This run uses the IHP SG13G2 PDK with a modified .lib file. The gates' delay, capacitance and power values were changed, so the results differ from those of the original IHP SG13G2. The other PDK files (.lef, .gds, wire RC) are unchanged.

**src/rtl/sync_fifo_reader.sv**
```systemverilog
// Read-side adapter: drains a registered-read FIFO into a first-word-fall-through valid/ready stream.
// Latency: fifo_re_o in cycle N gives m_valid_o in N+2, and 1 word/cycle is sustained while m_ready_i is high.
// Backpressure: a 2-entry buffer, with reads issued only when a slot is free on arrival. `SYNC_FIFO_READER_FLUSH_EN adds flush_i.
module sync_fifo_reader #(
    parameter int DATA_WIDTH = 8
) (
    input  logic                  clk_i,
    input  logic                  rst_ni,
`ifdef SYNC_FIFO_READER_FLUSH_EN
    input  logic                  flush_i,
`endif
    input  logic                  fifo_empty_i,
    output logic                  fifo_re_o,
    input  logic [DATA_WIDTH-1:0] fifo_data_i,
    output logic                  m_valid_o,
    input  logic                  m_ready_i,
    output logic [DATA_WIDTH-1:0] m_data_o,
    output logic [1:0]            occ_o
);

    logic [DATA_WIDTH-1:0] slot_q [2];
    logic                  head_q;
    logic                  tail_q;
    logic                  inflight_q;
    logic [1:0]            occ_q;
    logic                  pop;
    logic                  flush;
    logic                  room;

`ifdef SYNC_FIFO_READER_FLUSH_EN
    assign flush = flush_i;
`else
    assign flush = 1'b0;
`endif

    assign m_valid_o = (occ_q != 2'd0);
    assign m_data_o  = slot_q[head_q];
    assign occ_o     = occ_q;
    assign pop       = m_valid_o && m_ready_i;

    // A word already in flight has a reserved slot, so it counts as occupied.
    assign room      = (occ_q + {1'b0, inflight_q}) < 2'd2;
    assign fifo_re_o = rst_ni && !flush && !fifo_empty_i && (room || pop);

    always_ff @(posedge clk_i) begin
        if (!rst_ni) begin
            slot_q[0]  <= '0;
            slot_q[1]  <= '0;
            head_q     <= 1'b0;
            tail_q     <= 1'b0;
            inflight_q <= 1'b0;
            occ_q      <= 2'd0;
        end else if (flush) begin
            head_q     <= 1'b0;
            tail_q     <= 1'b0;
            inflight_q <= 1'b0;
            occ_q      <= 2'd0;
        end else begin
            inflight_q <= fifo_re_o;
            if (inflight_q) begin
                slot_q[tail_q] <= fifo_data_i;
                tail_q         <= ~tail_q;
            end
            if (pop) begin
                head_q <= ~head_q;
            end
            occ_q <= occ_q + {1'b0, inflight_q} - {1'b0, pop};
        end
    end

endmodule

```
**config.mk**
```make
export PLATFORM = ihp-sg13g2
export DESIGN_NAME = sync_fifo_reader
export DESIGN_NICKNAME = d
export VERILOG_FILES = /design/src/rtl/sync_fifo_reader.sv
export SDC_FILE = /design/constraint.sdc
export NUM_CORES = 1
export LEC_CHECK = 0
export ABC_AREA = 0
export ABC_CLOCK_PERIOD_IN_PS = 900
export BUFFER_PORTS_ARGS = -buffer_cell sg13g2_buf_4
export CAP_MARGIN = 0
export CORE_AREA = 18 18 81 84
export DETAILED_ROUTE_END_ITERATION = 10
export DIE_AREA = 0 0 99 102
export LIB_FILES = /design/modified/sg13g2_stdcell_typ_1p20V_25C.lib
export PLACE_DENSITY = 0.73
export SYNTH_ARGS = -nofsm -noshare
export SYNTH_HDL_FRONTEND = slang
export SYNTH_SLANG_ARGS = --single-unit
```
**constraint.sdc**
```tcl
create_clock -name clk_i -period 0.9 [get_ports clk_i]
set_input_delay 0.225 -clock clk_i [delete_from_list [all_inputs] [get_ports clk_i]]
set_output_delay 0.225 -clock clk_i [all_outputs]
set_load 0.02 [all_outputs]
```
**ihp-sg13g2_excerpts/config.mk**
```make
# From ihp-sg13g2/config.mk (excerpt)
# A value set with ?= is a default, which the design's own settings replace.
export DONT_USE_CELLS += \
sg13g2_lgcp_1 \
sg13g2_sighold \
sg13g2_slgcp_1 \
sg13g2_dfrbp_2
export IO_PLACER_V ?= Metal2
export IO_PLACER_H ?= Metal3
export MIN_ROUTING_LAYER    ?= Metal2
export MAX_ROUTING_LAYER    ?= Metal5
```
**ihp-sg13g2_excerpts/tech.lef**
```lef
# From ihp-sg13g2/lef/sg13g2_tech.lef (excerpt)
LAYER Metal2
  TYPE ROUTING ;
  DIRECTION VERTICAL ;
  PITCH 0.48 ;
  WIDTH 0.20 ;
END Metal2
LAYER Metal3
  TYPE ROUTING ;
  DIRECTION HORIZONTAL ;
  PITCH 0.42 ;
  WIDTH 0.20 ;
END Metal3
LAYER Metal4
  TYPE ROUTING ;
  DIRECTION VERTICAL ;
  PITCH 0.48 ;
  WIDTH 0.20 ;
END Metal4
LAYER Metal5
  TYPE ROUTING ;
  DIRECTION HORIZONTAL ;
  PITCH 0.42 ;
  WIDTH 0.20 ;
END Metal5
# From ihp-sg13g2/lef/sg13g2_stdcell.lef (excerpt)
SITE CoreSite
  CLASS CORE ;
  SIZE 0.48 BY 3.78 ;
END CoreSite
```
**ihp-sg13g2_excerpts/setRC.tcl**
```tcl
# From ihp-sg13g2/setRC.tcl (excerpt)
# kohm/um and pF/um, for estimates until the routed wires are extracted.
set_layer_rc -layer Metal2 -resistance 2.53519E-03 -capacitance 1.69121E-04
set_layer_rc -layer Metal3 -resistance 1.54329E-03 -capacitance 1.82832E-04
set_layer_rc -layer Metal4 -resistance 6.31424E-04 -capacitance 1.66454E-04
set_layer_rc -layer Metal5 -resistance 6.84051E-04 -capacitance 8.57431E-05
set_wire_rc -signal -resistance 2.07259E-03 -capacitance 1.73072E-04
set_wire_rc -clock -resistance 2.48603E-03 -capacitance 1.44812E-04
```
**ihp-sg13g2_excerpts/modified/cells.lib**
```liberty
/* Modified .lib (not the original IHP SG13G2 values) */
/* Excerpt of the modified library that the flow read. It holds, for a selection of cell families,
   the type with the most total area after synthesis of the first run. It also covers part of the
   worst setup path after layout of the first run. Some of that path's arcs have their delay table,
   with only the index points near the path's slews and loads. Where several tables fit an arc's
   edges, the slowest sets its delay; tables that set no delay on this path are left out. Further
   tables are examples, with their first few index points only. Other cells, attributes and tables
   are omitted. */
/* /design/modified/sg13g2_stdcell_typ_1p20V_25C.lib (modified) */
library (sg13g2_stdcell_typ_1p20V_25C) {
  delay_model : table_lookup;
  capacitive_load_unit (1,pf);
  leakage_power_unit : "1pW";
  time_unit : "1ns";
  voltage_unit : "1V";
  input_threshold_pct_fall : 50;
  input_threshold_pct_rise : 50;
  nom_voltage : 1.2;
  output_threshold_pct_fall : 50;
  output_threshold_pct_rise : 50;
  slew_lower_threshold_pct_fall : 20;
  slew_lower_threshold_pct_rise : 20;
  slew_upper_threshold_pct_fall : 80;
  slew_upper_threshold_pct_rise : 80;
  power_lut_template (POWER_7x7ds1) {
    variable_1 : input_transition_time;
    variable_2 : total_output_net_capacitance;
  }
  lu_table_template (TIMING_DELAY_7x7ds1) {
    variable_1 : input_net_transition;
    variable_2 : total_output_net_capacitance;
  }
  power_lut_template (passive_POWER_7x1ds1) {
    variable_1 : input_transition_time;
  }
  cell (sg13g2_a21oi_1) {
    area : 9.072;
    cell_leakage_power : 51.5147;
    pin (Y) {
      direction : "output";
      function : "!((A1*A2)+B1)";
      timing () {
        related_pin : "A1";
        timing_sense : negative_unate;
        timing_type : combinational;
        cell_rise (TIMING_DELAY_7x7ds1) {
          index_1 ("0.0186, 0.0966, 0.174");
          index_2 ("0.001, 0.0234, 0.039");
          values ( \
            "0.0511321, 0.194786, 0.292922", \
            "0.0791861, 0.230167, 0.328765", \
            "0.0945429, 0.259913, 0.359765" \
          );
        }
      }
      internal_power () {
        related_pin : "B1";
        rise_power (POWER_7x7ds1) {
          index_1 ("0.0186, 0.0966, 0.174");
          index_2 ("0.001, 0.0234");
          values ( \
            "0.00365993, 0.00439017", \
            "0.00356292, 0.00398402", \
            "0.00381425, 0.00385908" \
          );
        }
      }
    }
    pin (A1) {
      direction : "input";
      capacitance : 0.00280295;
      rise_capacitance : 0.00277691;
      fall_capacitance : 0.00282899;
    }
    pin (A2) {
      direction : "input";
      capacitance : 0.00283603;
      rise_capacitance : 0.00287911;
      fall_capacitance : 0.00279294;
    }
    pin (B1) {
      direction : "input";
      capacitance : 0.00267681;
      rise_capacitance : 0.00274238;
      fall_capacitance : 0.00261124;
    }
  }
  cell (sg13g2_and2_1) {
    area : 9.072;
    cell_leakage_power : 49.5396;
    pin (X) {
      direction : "output";
      function : "(A*B)";
      timing () {
        related_pin : "A";
        timing_sense : positive_unate;
        timing_type : combinational;
        cell_rise (TIMING_DELAY_7x7ds1) {
          index_1 ("0.0186, 0.0966, 0.174");
          index_2 ("0.001, 0.0234");
          values ( \
            "0.0735902, 0.149941", \
            "0.109321, 0.186752", \
            "0.132768, 0.211116" \
          );
        }
      }
    }
    pin (A) {
      direction : "input";
      capacitance : 0.00221203;
      rise_capacitance : 0.0022136;
      fall_capacitance : 0.00221044;
    }
    pin (B) {
      direction : "input";
      capacitance : 0.00220642;
      rise_capacitance : 0.00225286;
      fall_capacitance : 0.00215998;
    }
  }
  cell (sg13g2_buf_2) {
    area : 9.072;
    cell_leakage_power : 67.1716;
    pin (X) {
      direction : "output";
      function : "A";
    }
    pin (A) {
      direction : "input";
      capacitance : 0.00295976;
      rise_capacitance : 0.00300919;
      fall_capacitance : 0.00291034;
    }
  }
  cell (sg13g2_buf_4) {
    area : 14.5152;
    pin (X) {
      direction : "output";
      function : "A";
      timing () {
        related_pin : "A";
        timing_sense : positive_unate;
        timing_type : combinational;
        cell_fall (TIMING_DELAY_7x7ds1) {
          index_1 ("0.0186, 0.0966");
          index_2 ("0.001, 0.0936");
          values ( \
            "0.0593224, 0.120314", \
            "0.0948528, 0.156802" \
          );
        }
      }
    }
    pin (A) {
      direction : "input";
      capacitance : 0.00418343;
      rise_capacitance : 0.0043609;
      fall_capacitance : 0.00400597;
    }
  }
  cell (sg13g2_dfrbpq_1) {
    area : 48.9888;
    cell_leakage_power : 377.782;
    pin (Q) {
      direction : "output";
      function : "IQ";
    }
    pin (CLK) {
      direction : "input";
      capacitance : 0.00224344;
      rise_capacitance : 0.00240517;
      fall_capacitance : 0.00205475;
      internal_power () {
        rise_power (passive_POWER_7x1ds1) {
          index_1 ("0.0186, 0.0966");
          values ( \
            "0.0143608, 0.0138587" \
          );
        }
      }
    }
    pin (D) {
      direction : "input";
      capacitance : 0.00114989;
      rise_capacitance : 0.00114172;
      fall_capacitance : 0.00115807;
    }
    pin (RESET_B) {
      direction : "input";
      capacitance : 0.00412019;
      rise_capacitance : 0.00412824;
      fall_capacitance : 0.00411349;
    }
    ff (IQ,IQN) {
      clear : "RESET_B'";
      clocked_on : "CLK";
      next_state : "D";
    }
  }
  cell (sg13g2_dfrbpq_2) {
    area : 50.8032;
    pin (Q) {
      direction : "output";
      function : "IQ";
      timing () {
        related_pin : "CLK";
        timing_sense : non_unate;
        timing_type : rising_edge;
        cell_rise (TIMING_DELAY_7x7ds1) {
          index_1 ("0.0186, 0.0966, 0.174");
          index_2 ("0.0468, 0.078");
          values ( \
            "0.198573, 0.234727", \
            "0.229732, 0.265858", \
            "0.251038, 0.287131" \
          );
        }
      }
    }
    pin (CLK) {
      direction : "input";
      capacitance : 0.00225104;
      rise_capacitance : 0.00241305;
      fall_capacitance : 0.00206203;
    }
    pin (D) {
      direction : "input";
      capacitance : 0.00115286;
      rise_capacitance : 0.0011448;
      fall_capacitance : 0.00116092;
    }
    pin (RESET_B) {
      direction : "input";
      capacitance : 0.00415588;
      rise_capacitance : 0.00416427;
      fall_capacitance : 0.00414889;
    }
    ff (IQ,IQN) {
      clear : "RESET_B'";
      clocked_on : "CLK";
      next_state : "D";
    }
  }
  cell (sg13g2_inv_1) {
    area : 5.4432;
    cell_leakage_power : 38.432;
    pin (Y) {
      direction : "output";
      function : "!(A)";
      timing () {
        related_pin : "A";
        timing_sense : negative_unate;
        timing_type : combinational;
        cell_rise (TIMING_DELAY_7x7ds1) {
          index_1 ("0.0186, 0.0966, 0.174");
          index_2 ("0.001, 0.0234, 0.039");
          values ( \
            "0.0228268, 0.0942356, 0.142232", \
            "0.0442151, 0.141391, 0.1913", \
            "0.0548998, 0.178743, 0.234473" \
          );
        }
      }
    }
    pin (A) {
      direction : "input";
      capacitance : 0.00260938;
      rise_capacitance : 0.00265647;
      fall_capacitance : 0.0025623;
    }
  }
  cell (sg13g2_mux2_1) {
    area : 18.144;
    cell_leakage_power : 157.657;
    pin (X) {
      direction : "output";
      function : "(!S*A0)+(S*A1)";
      timing () {
        related_pin : "S";
        timing_sense : negative_unate;
        timing_type : combinational;
        when : "(A0 * !A1)";
        cell_fall (TIMING_DELAY_7x7ds1) {
          index_1 ("0.0966, 0.174, 0.3294");
          index_2 ("0.001, 0.0234, 0.039");
          values ( \
            "0.165112, 0.228477, 0.263276", \
            "0.185535, 0.248787, 0.283729", \
            "0.214831, 0.278172, 0.313019" \
          );
        }
      }
      internal_power () {
        related_pin : "S";
        rise_power (POWER_7x7ds1) {
          index_1 ("0.0186, 0.0966, 0.174");
          index_2 ("0.001, 0.0234");
          values ( \
            "0.0104383, 0.010876", \
            "0.0103332, 0.0107487", \
            "0.0102974, 0.0106314" \
          );
        }
      }
    }
    pin (A0) {
      direction : "input";
      capacitance : 0.00328105;
      rise_capacitance : 0.00333115;
      fall_capacitance : 0.00323093;
    }
    pin (A1) {
      direction : "input";
      capacitance : 0.00340384;
      rise_capacitance : 0.00345374;
      fall_capacitance : 0.00335394;
    }
    pin (S) {
      direction : "input";
      capacitance : 0.00595937;
      rise_capacitance : 0.00601398;
      fall_capacitance : 0.00590476;
    }
  }
  cell (sg13g2_nand2_1) {
    area : 7.2576;
    cell_leakage_power : 40.6228;
    pin (Y) {
      direction : "output";
      function : "!(A*B)";
      timing () {
        related_pin : "A";
        timing_sense : negative_unate;
        timing_type : combinational;
        cell_rise (TIMING_DELAY_7x7ds1) {
          index_1 ("0.0186, 0.0966");
          index_2 ("0.001, 0.0234");
          values ( \
            "0.0156754, 0.0599336", \
            "0.0301569, 0.089364" \
          );
        }
      }
    }
    pin (A) {
      direction : "input";
      capacitance : 0.00222217;
      rise_capacitance : 0.00225428;
      fall_capacitance : 0.00219005;
    }
    pin (B) {
      direction : "input";
      capacitance : 0.00229315;
      rise_capacitance : 0.00238394;
      fall_capacitance : 0.00220235;
    }
  }
  cell (sg13g2_nor2_1) {
    area : 7.2576;
    cell_leakage_power : 29.0232;
    pin (Y) {
      direction : "output";
      function : "!(A+B)";
      timing () {
        related_pin : "A";
        timing_sense : negative_unate;
        timing_type : combinational;
        cell_rise (TIMING_DELAY_7x7ds1) {
          index_1 ("0.0186, 0.0966, 0.174");
          index_2 ("0.001, 0.0234, 0.039");
          values ( \
            "0.0457232, 0.18848, 0.286339", \
            "0.0715156, 0.222404, 0.320592", \
            "0.0855301, 0.252004, 0.351444" \
          );
        }
      }
    }
    pin (A) {
      direction : "input";
      capacitance : 0.00288865;
      rise_capacitance : 0.00286157;
      fall_capacitance : 0.00291572;
    }
    pin (B) {
      direction : "input";
      capacitance : 0.00277311;
      rise_capacitance : 0.00284313;
      fall_capacitance : 0.00270307;
    }
  }
  cell (sg13g2_o21ai_1) {
    area : 9.072;
    cell_leakage_power : 48.1232;
    pin (Y) {
      direction : "output";
      function : "!((A1+A2)*B1)";
      timing () {
        related_pin : "A1";
        timing_sense : negative_unate;
        timing_type : combinational;
        cell_rise (TIMING_DELAY_7x7ds1) {
          index_1 ("0.0186, 0.0966, 0.174");
          index_2 ("0.001, 0.0234");
          values ( \
            "0.0761993, 0.254935", \
            "0.108697, 0.291876", \
            "0.129828, 0.323492" \
          );
        }
      }
    }
    pin (A1) {
      direction : "input";
      capacitance : 0.0032704;
      rise_capacitance : 0.00336025;
      fall_capacitance : 0.00318055;
    }
    pin (A2) {
      direction : "input";
      capacitance : 0.00324038;
      rise_capacitance : 0.00342171;
      fall_capacitance : 0.00305905;
    }
    pin (B1) {
      direction : "input";
      capacitance : 0.00311334;
      rise_capacitance : 0.00320063;
      fall_capacitance : 0.00302605;
    }
  }
  cell (sg13g2_or2_1) {
    area : 9.072;
    cell_leakage_power : 71.2349;
    pin (X) {
      direction : "output";
      function : "(A+B)";
      timing () {
        related_pin : "A";
        timing_sense : positive_unate;
        timing_type : combinational;
        cell_rise (TIMING_DELAY_7x7ds1) {
          index_1 ("0.0186, 0.0966, 0.174");
          index_2 ("0.001, 0.0234, 0.039");
          values ( \
            "0.0569304, 0.123564, 0.167432", \
            "0.0944657, 0.161628, 0.205549", \
            "0.118672, 0.186713, 0.230592" \
          );
        }
      }
    }
    pin (A) {
      direction : "input";
      capacitance : 0.00283906;
      rise_capacitance : 0.00282819;
      fall_capacitance : 0.00284992;
    }
    pin (B) {
      direction : "input";
      capacitance : 0.00264169;
      rise_capacitance : 0.0027013;
      fall_capacitance : 0.00258206;
    }
  }
  cell (sg13g2_tiehi) {
    area : 7.2576;
    cell_leakage_power : 22.0651;
    pin (L_HI) {
      direction : "output";
      function : "1";
    }
  }
  cell (sg13g2_xnor2_1) {
    area : 14.5152;
    cell_leakage_power : 83.7498;
    pin (Y) {
      direction : "output";
      function : "!(A^B)";
      timing () {
        related_pin : "A";
        timing_sense : non_unate;
        timing_type : combinational;
        cell_rise (TIMING_DELAY_7x7ds1) {
          index_1 ("0.0186, 0.0966, 0.174");
          index_2 ("0.001, 0.0234");
          values ( \
            "0.0375333, 0.128626", \
            "0.0565371, 0.150822", \
            "0.0683426, 0.169993" \
          );
        }
      }
    }
    pin (A) {
      direction : "input";
      capacitance : 0.00545314;
      rise_capacitance : 0.00548533;
      fall_capacitance : 0.00542094;
    }
    pin (B) {
      direction : "input";
      capacitance : 0.00493566;
      rise_capacitance : 0.00495632;
      fall_capacitance : 0.004915;
    }
  }
}
```
(results with the modified .lib)
Cells and area after synthesis of the first run, for the excerpt's cell types
instances and area
  cell             count  area (µm²)
  dfrbpq_1         22     1077.8
  mux2_1           17     308.4
  a21oi_1          12     108.9
  and2_1           9      81.6
  nand2_1          11     79.8
  buf_2            3      27.2
  nor2_1           3      21.8
  o21ai_1          2      18.1
  inv_1            3      16.3
  xnor2_1          1      14.5
  or2_1            1      9.1
  tiehi            1      7.3
  other types (9)  19     203.2
  total            104    1974.1

Cell delays on the worst setup path of the routed design of the first run
With extracted wires. A load is pins plus wire; the timer also models wire resistance, so a delay can differ from the table's value at that load.

launch
  kind = reg-to-output
  launch clock arrival = 0.1823 ns

arcs
  cell      timing arc  edge in and out  wire delay to the input (ns)  input transition (ns)  load (pF)  cell delay (ns)
  dfrbpq_2  CLK->Q      rise->rise       0.0000                        0.0544                 0.0696     0.2390
  mux2_1    S->X        rise->fall       0.0005                        0.1224                 0.0054     0.1842
  buf_4     A->X        fall->fall       0.0000                        0.0392                 0.0239     0.0837

at the end point
  arrival = 0.6902 ns
  required time = 0.6750 ns
  slack = -0.0152 ns

(results with the modified .lib)
==> qor_table.md, run 1 <==
| Parameter | Reported |
|---|---|
| Result of the run | finished, violations left |
| Violated checks | setup timing |
| Highest attainable clock frequency | 1090 MHz |
| Required time at the worst-slack endpoint | 0.67 ns |
| Number of CTS-inserted buffers | 5 |
| Setup skew after layout | 0.00765 ns |
| Peak fanout along the critical path | 8 |
| Capture point of the worst reg-to-reg path | slot_q[0][5]$_SDFFCE_PN0P_ |
| Fraction of final layout cells sized beyond drive strength 1 | 24.7% |
| Final Hold Vio Count | 0 |
| Die Span Y | 102 µm |
| Flip-flop and latch count after synthesis | 22 |
| Tap cell instance count | 0 |
| Cell chosen for the clock root | buf_2 |
| Final design utilization | 64.3% |
| Pins over their fanout limit | 0 |
| Yosys Warn Count | 1 |
| Routed vias | 811 |
| Bufs on Longest Clock Path | 2 |
| Reported leakage power | 44.3 nW |
| GRT Total Usage | 5.12% |
| Cell with the biggest individual delay on the critical path | dfrbpq_2 |
| Number of antenna violations at the first check in global routing | 0 |
| Cell types with the largest area share after synthesis | dfrbpq_1 55%, mux2_1 16%, a21oi_1 5.5% |
| Number of max-slew violations in the final report | 0 |
| Commonest cells post-synth | 22 x dfrbpq_1, 17 x mux2_1, 12 x a21oi_1 |
| Tcrit/Tclk final | 102% |
| R2R Setup Slk | 0.14 ns |
| Area of the core | 4010 µm² |
| Endpoint of the most critical setup path | m_data_o[0] |
| HPWL Detailed | 2590 µm |
| Design Power | 0.00245 W |
| Global-route wire length before repair | 5580 µm |
| Endpoint kind of the worst setup timing path | output pin |
| Setup repair after global routing missed its margin | yes |
| Multiplexer share of the synthesized area | 15.6% |
| Area grow syn2layout | 30.7% |
| Sequential element share of the synthesized area | 54.6% |
| Per-cell routed wire length | 21.3 µm |
| Length of routed Metal4 wiring | 23 µm |
| Top-count cell post-synth | dfrbpq_1 |
| Crit path DAT | 0.69 ns |
| DRT Wirelength | 3360 µm |
| Start point of the worst min-delay path | fifo_data_i[7] |
| Count of final setup violators | 8 |
| Post-synth top area share | 54.6% |
| Max-Slew Margin vs Limit | 94.3% |
| Min-delay worst type | in2reg |
| Top Layer Used | Metal4 |
| DRC violation total after the first TritonRoute iteration | 22 |
| Post-route antenna net violation count | 0 |
| Number of input and output port buffers inserted | 23 |
| Final-stage net count | 170 |
| Power per cell area | 949 nW/µm² |
| Area of all placed cells without fillers | 2580 µm² |
| Slew at the pin closest to its max-slew limit | 0.142 ns |
| Fill cell total of the finished layout | 213 |
| Detailed-route DRC error count | 0 |
| Maxcap violations | 0 |
| Final Wtd Congestion | 0.502 |
| Top_reg_cell synth | dfrbpq_1 |
| Die Width | 99 µm |
| Setup Slack @ Placement | 0.0893 ns |
| Later-pin clock latency in the skew report | 0.19 ns |
| Avg Cell Area, Syn | 19.0 µm² |
| Instance area at placement | 2460 µm² |
| Total Die Area | 10100 µm² |
| CTS hold repair buffers | 0 |
| Starting utilization of the core area | 49.2% |
| Setup TNS | -0.0975 ns |
| Shortest clock period the worst path allows after layout | 0.915 ns |
| Worst Slack Setup Final | -0.0152 ns |
| Most area-hungry cell type in the Yosys netlist | dfrbpq_1 |
| Start of the worst register-to-register path | inflight_q$_SDFF_PN0_ |
| CTS Sinks | 22 |
| XOR/XNOR Fraction of Synth Area | 1.47% |
| Total iterations of the first detailed-routing run | 4 |
| ANT cells | 0 |
| Crit start category | flip-flop |
| Mapped Area | 1970 µm² |
| Cell count after synthesis | 104 |
| Global route total overflow | 0 |
| Post-synthesis compound-gate area fraction | 7.17% |
| Path type of the worst setup path | reg2out |
| Number of global-route vias before repair | 926 |
| Maximum number of pins on one net before global-route repair | 9 |
| Metal3 wire len | 1390 µm |
| Via density | 5.13 |
| Worst path max stage delay | 0.24 ns |
| Count of different cell masters after synthesis | 21 |
| Synthesized-area fraction occupied by and/or/nand/nor cells | 16.6% |
| Boundary pin count | 24 |
| Sequence of cells on the critical path | mux2_1 -> buf_4 |
| Clock tree from TritonCTS | built |
| Combinational family with the most area after synthesis | simple AND/OR/NAND/NOR gates |
| Clock slew at the register clock pins of the worst setup and hold paths | 0.06 ns |
| Maximum resistive drop on vdd | 0.00634 V |
| Row Count | 17 |
| Worst Reg2Reg Path Length in Cells | 5 |
| Metal2 Routed Length | 1940 µm |
| CTS H-tree lvls | 2 |
final cells by class:
cell class | instances | area, µm² | share of cell area, %
flip-flops and latches | 22 | 1090 | 42.1
multi-input cells | 72 | 816 | 31.6
repair buffers | 32 | 443 | 17.2
tie cells | 22 | 160 | 6.19
clock buffers | 7 | 59.9 | 2.32
inverters | 3 | 16.3 | 0.633
power by group:
part / internal [W] / switching [W]
Clock: 0.000215 / 0.000185
Combinational: 0.000170 / 0.0000871
Sequential: 0.00177 / 0.0000198
per-stage QoR:
step	hold slack [ns]	cells
after floorplan	0.229	125
after global placement	0.237	148
after detailed placement	0.246	148
after CTS	0.191	157
after global routing	0.178	158
final	0.191	158
cell usage in the layout, fill, tap and decap left out, types with 4 or more instances in the layout:
master | netlist | layout
dfrbpq_2 | 0 | 4
buf_4 | 0 | 22
mux2_1 | 17 | 17
dfrbpq_1 | 22 | 18
and2_1 | 9 | 9
a21oi_1 | 12 | 11
nand2_1 | 11 | 10
buf_1 | 2 | 8
nand3_1 | 8 | 8
buf_2 | 3 | 6
tiehi | 1 | 22
cell families (layout without fill, tap and decap cells):
logic type             count (synthesis)  count (layout)
AND/OR/NAND/NOR                       38              38
AO/OA/AOI/OAI                         15              15
buffers and inverters                  9              42
multiplexers                          17              17
XOR/XNOR                               2               2
flip-flops                            22              22
other                                  1              22
critical path: cells and delay by family (launching register included):
| kind | cells | cell delay, ns |
|---|---|---|
| multiplexers | 1 | 0.18 |
| flip-flops | 1 | 0.24 |
| buffers and inverters | 1 | 0.08 |
registers in the layout, indices dropped and copies added (netlist names), named ones only:
| name | count |
|---|---|
| slot_q | 16 |
| inflight_q | 1 |
| head_q | 1 |
| occ_o | 2 |
| tail_q | 1 |
worst min path at each step:
stage               slack (ns)  cells past startpoint                    endpoint
global placement          0.24                      2  slot_q[1][1]$_SDFFCE_PN0P_
CTS                       0.19                      3  slot_q[1][7]$_SDFFCE_PN0P_
detailed placement        0.25                      2  slot_q[1][6]$_SDFFCE_PN0P_
global route              0.18                      3  slot_q[1][4]$_SDFFCE_PN0P_
floorplan                 0.23                      2  slot_q[1][7]$_SDFFCE_PN0P_
finish                    0.19                      3  slot_q[1][7]$_SDFFCE_PN0P_
what timing repair did:
item / 4_1_cts / 5_1_grt
pin swaps: 1 / 3
setup buffers: 2 / 1
gates resized for setup: 6 / 3
setup endpoints to repair: 9 / 10
layer usage:
metal / track usage (%) / vias up
Metal5: 0 / -
Metal4: 0 / 0
Metal3: 7.66 / 9
Metal2: 13.4 / 350
Metal1: - / 452
(Power assumes the default switching activity.)
==> inputs of run 2 (changes only) <==
--- a/config.mk
+++ b/config.mk
@@ -6,7 +6,7 @@
 export NUM_CORES = 1
 export LEC_CHECK = 0
 export ABC_AREA = 0
-export ABC_CLOCK_PERIOD_IN_PS = 900
+export ABC_CLOCK_PERIOD_IN_PS = 1200
 export BUFFER_PORTS_ARGS = -buffer_cell sg13g2_buf_4
 export CAP_MARGIN = 0
 export CORE_AREA = 18 18 81 84
==> constraint.sdc (replaced) <==
create_clock -name clk_i -period 1.2 [get_ports clk_i]
set_input_delay 0.3 -clock clk_i [delete_from_list [all_inputs] [get_ports clk_i]]
set_output_delay 0.3 -clock clk_i [all_outputs]
set_load 0.02 [all_outputs]
(results with the modified .lib)
==> qor_table.md, run 2 (synthesized netlist as in run 1, its figures left out) <==
| Parameter | Reported |
|---|---|
| Busiest metal layer after global routing | Metal2 |
| Final Wtd Congestion | 0.518 |
| Peak fanout along the critical path | 6 |
| Worst path max stage delay | 0.21 ns |
| Area grow syn2layout | 26.6% |
| Later-pin clock latency in the skew report | 0.19 ns |
| Fraction of final layout cells sized beyond drive strength 1 | 19.4% |
| Shortest clock period the worst path allows after layout | 1.09 ns |
| DRC violation total after the first TritonRoute iteration | 75 |
| Global route total overflow | 0 |
| Register containing the most flip-flops in the final layout | slot_q |
| Boundary pin count | 24 |
| Switching power as a share of total power | 12.0% |
| Endpoint of the most critical setup path | fifo_re_o |
| Count of final setup violators | 0 |
| Global-route wire length before repair | 5490 µm |
| Metal4 track demand over resource in global routing | 0% |
| CTS Sinks | 22 |
| ANT cells | 0 |
| Total iterations of the first detailed-routing run | 4 |
| GRT Total Usage | 5.16% |
| Cell chosen for the clock root | buf_2 |
| Number of input and output port buffers inserted | 23 |
| Post-CTS setup-driven buffer insertion count | 0 |
| CTS H-tree lvls | 2 |
| Setup TNS | 0 ns |
| Area of the core | 4010 µm² |
| Gate family responsible for the most delay along the worst path | flip-flops |
| Detailed-route DRC error count | 0 |
| Result of the run | completed |
| Post-cts resize count | 0 |
| Power share of the sequential group | 73.8% |
| Required time at the worst-slack endpoint | 0.90 ns |
| Reported leakage power | 45.5 nW |
| P_int | 0.00160 W |
| DRT Wirelength | 3360 µm |
| Via density | 5.34 |
| Highest attainable clock frequency | 916 MHz |
| Power per cell area | 728 nW/µm² |
| R2R Setup Slk | 0.40 ns |
| Most common cell after layout, fill and taps aside | buf_4 |
| Number of buffers and inverters on the critical path | 1 |
| Final-stage net count | 167 |
| Routed vias | 827 |
| Clock tree from TritonCTS | built |
| Die Width | 99 µm |
| Switch Pwr | 0.000218 W |
| Number of antenna violations at the first check in global routing | 0 |
| Tap cell instance count | 0 |
| Maximum number of pins on one net before global-route repair | 9 |
| Number of CTS-inserted buffers | 5 |
| Total Die Area | 10100 µm² |
| Non-Filler Instances | 155 |
| Die Span Y | 102 µm |
| Setup skew after layout | 0.00366 ns |
| Path type of the worst setup path | reg2out |
| Tcrit/Tclk final | 90.9% |
| Cell with the biggest individual delay on the critical path | dfrbpq_1 |
| Endpoint kind of the worst setup timing path | output pin |
| Maxcap violations | 0 |
| Maximum resistive drop on vdd | 0.00668 V |
| Bufs on Longest Clock Path | 2 |
| Slew at the pin closest to its max-slew limit | 0.233 ns |
| Pins over their fanout limit | 0 |
| Max-Slew Margin vs Limit | 90.7% |
| Starting utilization of the core area | 49.2% |
| Number of global-route vias before repair | 875 |
| Setup repair after global routing missed its margin | no |
| Critical path launch point | occ_o[0]$_SDFF_PN0_ |
| Part of the power in the clock network | 16.6% |
| Clock slew at the register clock pins of the worst setup and hold paths | 0.06 ns |
| Final design utilization | 62.3% |
| Min-delay worst type | reg2reg |
| Final Hold Vio Count | 0 |
| Crit start category | flip-flop |
| Capture point of the worst reg-to-reg path | slot_q[0][1]$_SDFFCE_PN0P_ |
| Combinational fraction of design power | 9.6% |
| Row Count | 17 |
| Start of the worst register-to-register path | tail_q$_SDFFE_PN0P_ |
| Dpl cells | 148 |
| Flip-flop count of the largest register, all copies and words added | 16 |
| Per-cell routed wire length | 21.7 µm |
| Crit path DAT | 0.79 ns |
| Number of max-slew violations in the final report | 0 |
| HPWL Detailed | 2570 µm |
| Sequence of cells on the critical path | nand2_1 -> xnor2_1 -> a21oi_1 -> buf_4 |
| Path length in cells of the critical path | 4 |
| Metal2 demand-to-capacity share in global routing | 14.1% |
| CTS hold repair buffers | 0 |
| Post-route antenna net violation count | 0 |
| Worst Reg2Reg Path Length in Cells | 4 |
| Post-route worst hold slack | 0.257 ns |
| Highest-count cells in the layout ignoring fill and taps | 23 x buf_4, 22 x dfrbpq_1, 22 x tiehi |
| Metal3 Use GR | 7.25% |
run 2: cell type report:
class                      instances  area (µm²)
fill                             209        1510
sequential                        22        1080
multi-input combinational         72         807
timing repair buffer              29         377
tie                               22         160
clock buffer                       7        59.9
inverter                           3        16.3
run 2: worst min-delay path, stage by stage, from the launching register on:
cell	delay [ns]
dfrbpq_1	0.15
nand2_1	0.02
a21oi_1	0.05
run 2: worst min-delay path by stage:
stage | startpoint | to | slack [ns] | cells past startpoint
2_1_floorplan | slot_q[1][7]$_SDFFCE_PN0P_ | slot_q[1][7]$_SDFFCE_PN0P_ | 0.23 | 2
3_3_place_gp | slot_q[1][5]$_SDFFCE_PN0P_ | slot_q[1][5]$_SDFFCE_PN0P_ | 0.24 | 2
3_5_place_dp | slot_q[1][0]$_SDFFCE_PN0P_ | slot_q[1][0]$_SDFFCE_PN0P_ | 0.24 | 2
4_1_cts | slot_q[1][0]$_SDFFCE_PN0P_ | slot_q[1][0]$_SDFFCE_PN0P_ | 0.26 | 2
5_1_grt | fifo_data_i[6] | slot_q[1][6]$_SDFFCE_PN0P_ | 0.25 | 3
6_report | slot_q[1][3]$_SDFFCE_PN0P_ | slot_q[1][3]$_SDFFCE_PN0P_ | 0.26 | 2
run 2: per-stage QoR:
| stage | area [µm²] | total power (W) | worst slack, ns |
|---|---|---|---|
| 2_1_floorplan | 2130 | 0.00146 | 0.265 |
| 3_3_place_gp | 2440 | 0.00153 | 0.298 |
| 6_report | 2500 | 0.00182 | 0.109 |
| 3_5_place_dp | 2440 | 0.00154 | 0.270 |
| 4_1_cts | 2500 | 0.00183 | 0.0912 |
| 5_1_grt | 2500 | 0.00187 | 0.0453 |
run 2: per-layer routing:
metal	vias to the layer above	routed length, µm
Metal5	-	0
Metal4	0	88
Metal3	19	1400
Metal1	445	-
Metal2	363	1870
run 2: power groups by stage:
stage / combinational [W] / sequential (W) / clock [W]
floorplan: 0.000105 / 0.00136 / 0
global placement: 0.000172 / 0.00136 / 0
detailed placement: 0.000174 / 0.00136 / 0
CTS: 0.000175 / 0.00134 / 0.000314
global route: 0.000189 / 0.00134 / 0.000345
finish: 0.000175 / 0.00134 / 0.000302
==> inputs of run 3 (changes only) <==
--- a/config.mk
+++ b/config.mk
@@ -13,7 +13,7 @@
 export DETAILED_ROUTE_END_ITERATION = 10
 export DIE_AREA = 0 0 99 102
 export LIB_FILES = /design/modified/sg13g2_stdcell_typ_1p20V_25C.lib
-export PLACE_DENSITY = 0.73
+export PLACE_DENSITY = 0.74
 export SYNTH_ARGS = -nofsm -noshare
 export SYNTH_HDL_FRONTEND = slang
 export SYNTH_SLANG_ARGS = --single-unit
(results with the modified .lib)
==> qor_table.md, run 3 (synthesized netlist as in run 1, its figures left out) <==
| Parameter | Reported |
|---|---|
| Area of the core | 4010 µm² |
| Reported leakage power | 45.6 nW |
| Number of stages on the worst hold path | 2 |
| Max-Slew Margin vs Limit | 90.7% |
| Tcrit/Tclk final | 90.2% |
| Routed vias | 749 |
| GRT Total Usage | 5.05% |
| Slew at the pin closest to its max-slew limit | 0.234 ns |
| Cell with the biggest individual delay on the critical path | dfrbpq_1 |
| Post-route antenna net violation count | 0 |
| Row Count | 17 |
| Detailed-route DRC error count | 0 |
| Via density | 4.86 |
| Number of max-slew violations in the final report | 0 |
| Start point of the worst min-delay path | slot_q[1][5]$_SDFFCE_PN0P_ |
| Register containing the most flip-flops in the final layout | slot_q |
| Post-CTS setup-driven buffer insertion count | 0 |
| Seq. cell area | 1080 µm² |
| Power per cell area | 729 nW/µm² |
| R2R Setup Slk | 0.36 ns |
| Clock tree from TritonCTS | built |
| Number of input and output port buffers inserted | 23 |
| Final Hold Vio Count | 0 |
| Metal2 Routed Length | 1970 µm |
| Global-route wire length before repair | 5440 µm |
| Sequence of cells on the critical path | mux2_1 -> buf_4 |
| DRC violation total after the first TritonRoute iteration | 47 |
| Highest-count cells in the layout ignoring fill and taps | 23 x buf_4, 22 x dfrbpq_1, 22 x tiehi |
| Post-cts resize count | 0 |
| Fraction of final layout cells sized beyond drive strength 1 | 19.5% |
| Boundary pin count | 24 |
| Required time at the worst-slack endpoint | 0.90 ns |
| Peak fanout along the critical path | 8 |
| Hold-critical path endpoint | slot_q[1][5]$_SDFFCE_PN0P_ |
| CTS hold repair buffers | 0 |
| Length of routed Metal4 wiring | 0 µm |
| Die Width | 99 µm |
| Path type of the worst setup path | reg2out |
| Die Span Y | 102 µm |
| Maximum resistive drop on vdd | 0.00624 V |
| Most common cell after layout, fill and taps aside | buf_4 |
| Flip-flop count of the largest register, all copies and words added | 16 |
| Multi-input logic area | 807 µm² |
| Endpoint kind of the worst setup timing path | output pin |
| Min-delay worst type | reg2reg |
| Shortest clock period the worst path allows after layout | 1.08 ns |
| Final design utilization | 62.1% |
| Number of global-route vias before repair | 845 |
| Fill cell total of the finished layout | 216 |
| Clock slew at the register clock pins of the worst setup and hold paths | 0.05 ns |
| Worst Reg2Reg Path Length in Cells | 4 |
| Capture point of the worst reg-to-reg path | slot_q[0][0]$_SDFFCE_PN0P_ |
| Final-stage net count | 166 |
| Area grow syn2layout | 26.2% |
| Worst path max stage delay | 0.30 ns |
| Crit start category | flip-flop |
| DRT Wirelength | 3270 µm |
| Total Die Area | 10100 µm² |
| Final Wtd Congestion | 0.472 |
| Maximum number of pins on one net before global-route repair | 9 |
| Global route total overflow | 0 |
| Pins over their fanout limit | 0 |
| Metal3 wire len | 1310 µm |
| CTS H-tree lvls | 2 |
| Start of the worst register-to-register path | inflight_q$_SDFF_PN0_ |
| Bufs on Longest Clock Path | 2 |
| HPWL Detailed | 2540 µm |
| Setup TNS | 0 ns |
| ANT cells | 0 |
| Per-cell routed wire length | 21.2 µm |
| Setup skew after layout | 0.00810 ns |
| Tap cell instance count | 0 |
| Number of antenna violations at the first check in global routing | 0 |
| Starting utilization of the core area | 49.2% |
| Setup repair after global routing missed its margin | no |
| Number of CTS-inserted buffers | 5 |
| Crit path DAT | 0.78 ns |
| Later-pin clock latency in the skew report | 0.18 ns |
| CTS Sinks | 22 |
| Maxcap violations | 0 |
| Cell chosen for the clock root | buf_2 |
| Total iterations of the first detailed-routing run | 4 |
| Highest attainable clock frequency | 924 MHz |
| Result of the run | completed |
| Count of final setup violators | 0 |
run 3: cell types whose count changed in the layout (fill, tap and decap cells not counted):
cell   delta
buf_1     -1
run 3: power by group:
part	internal, W	switching (W)	total (W)
clock	0.000162	0.000140	0.000302
sequential	0.00133	0.0000164	0.00134
combinational	0.000112	0.0000602	0.000172
total	0.00160	0.000217	0.00182
run 3: area by class of cell:
| cell class | instances | area share (%) |
|---|---|---|
| multi-input cells | 72 | 32.4 |
| inverters | 3 | 0.655 |
| repair buffers | 28 | 14.9 |
| flip-flops and latches | 22 | 43.3 |
| clock buffers | 7 | 2.40 |
| tie cells | 22 | 6.41 |
run 3: worst max-delay path, delay by kind of cell (launching register included):
kind | cells | cell delay [ns]
buffers and inverters | 1 | 0.08
flip-flops | 1 | 0.30
multiplexers | 1 | 0.21
run 3: worst max path at each step:
stage	startpoint	to	slack (ns)	cells after the start
floorplan	rst_ni	fifo_re_o	0.27	3
global placement	m_ready_i	fifo_re_o	0.30	4
detailed placement	m_ready_i	fifo_re_o	0.28	4
CTS	flip-flop	m_data_o[1]	0.09	2
global route	inflight_q$_SDFF_PN0_	fifo_re_o	0.03	4
finish	flip-flop	m_data_o[1]	0.12	2
run 3: per-stage QoR:
stage,hold WS [ns],total power (W),area [µm²],instances,worst slack [ns]
2_1_floorplan,0.229,0.00146,2130,125,0.265
3_3_place_gp,0.240,0.00153,2430,147,0.296
3_5_place_dp,0.244,0.00153,2430,147,0.277
4_1_cts,0.255,0.00182,2490,154,0.0921
5_1_grt,0.240,0.00187,2490,154,0.0284
6_report,0.254,0.00182,2490,154,0.118
run 3: routing by layer:
layer	global-route usage (%)	vias to the layer above	part of all wire, %
Metal5	0	-	0
Metal4	0	0	0
Metal3	7.36	0	40
Metal2	13.4	304	60
Metal1	-	445	-
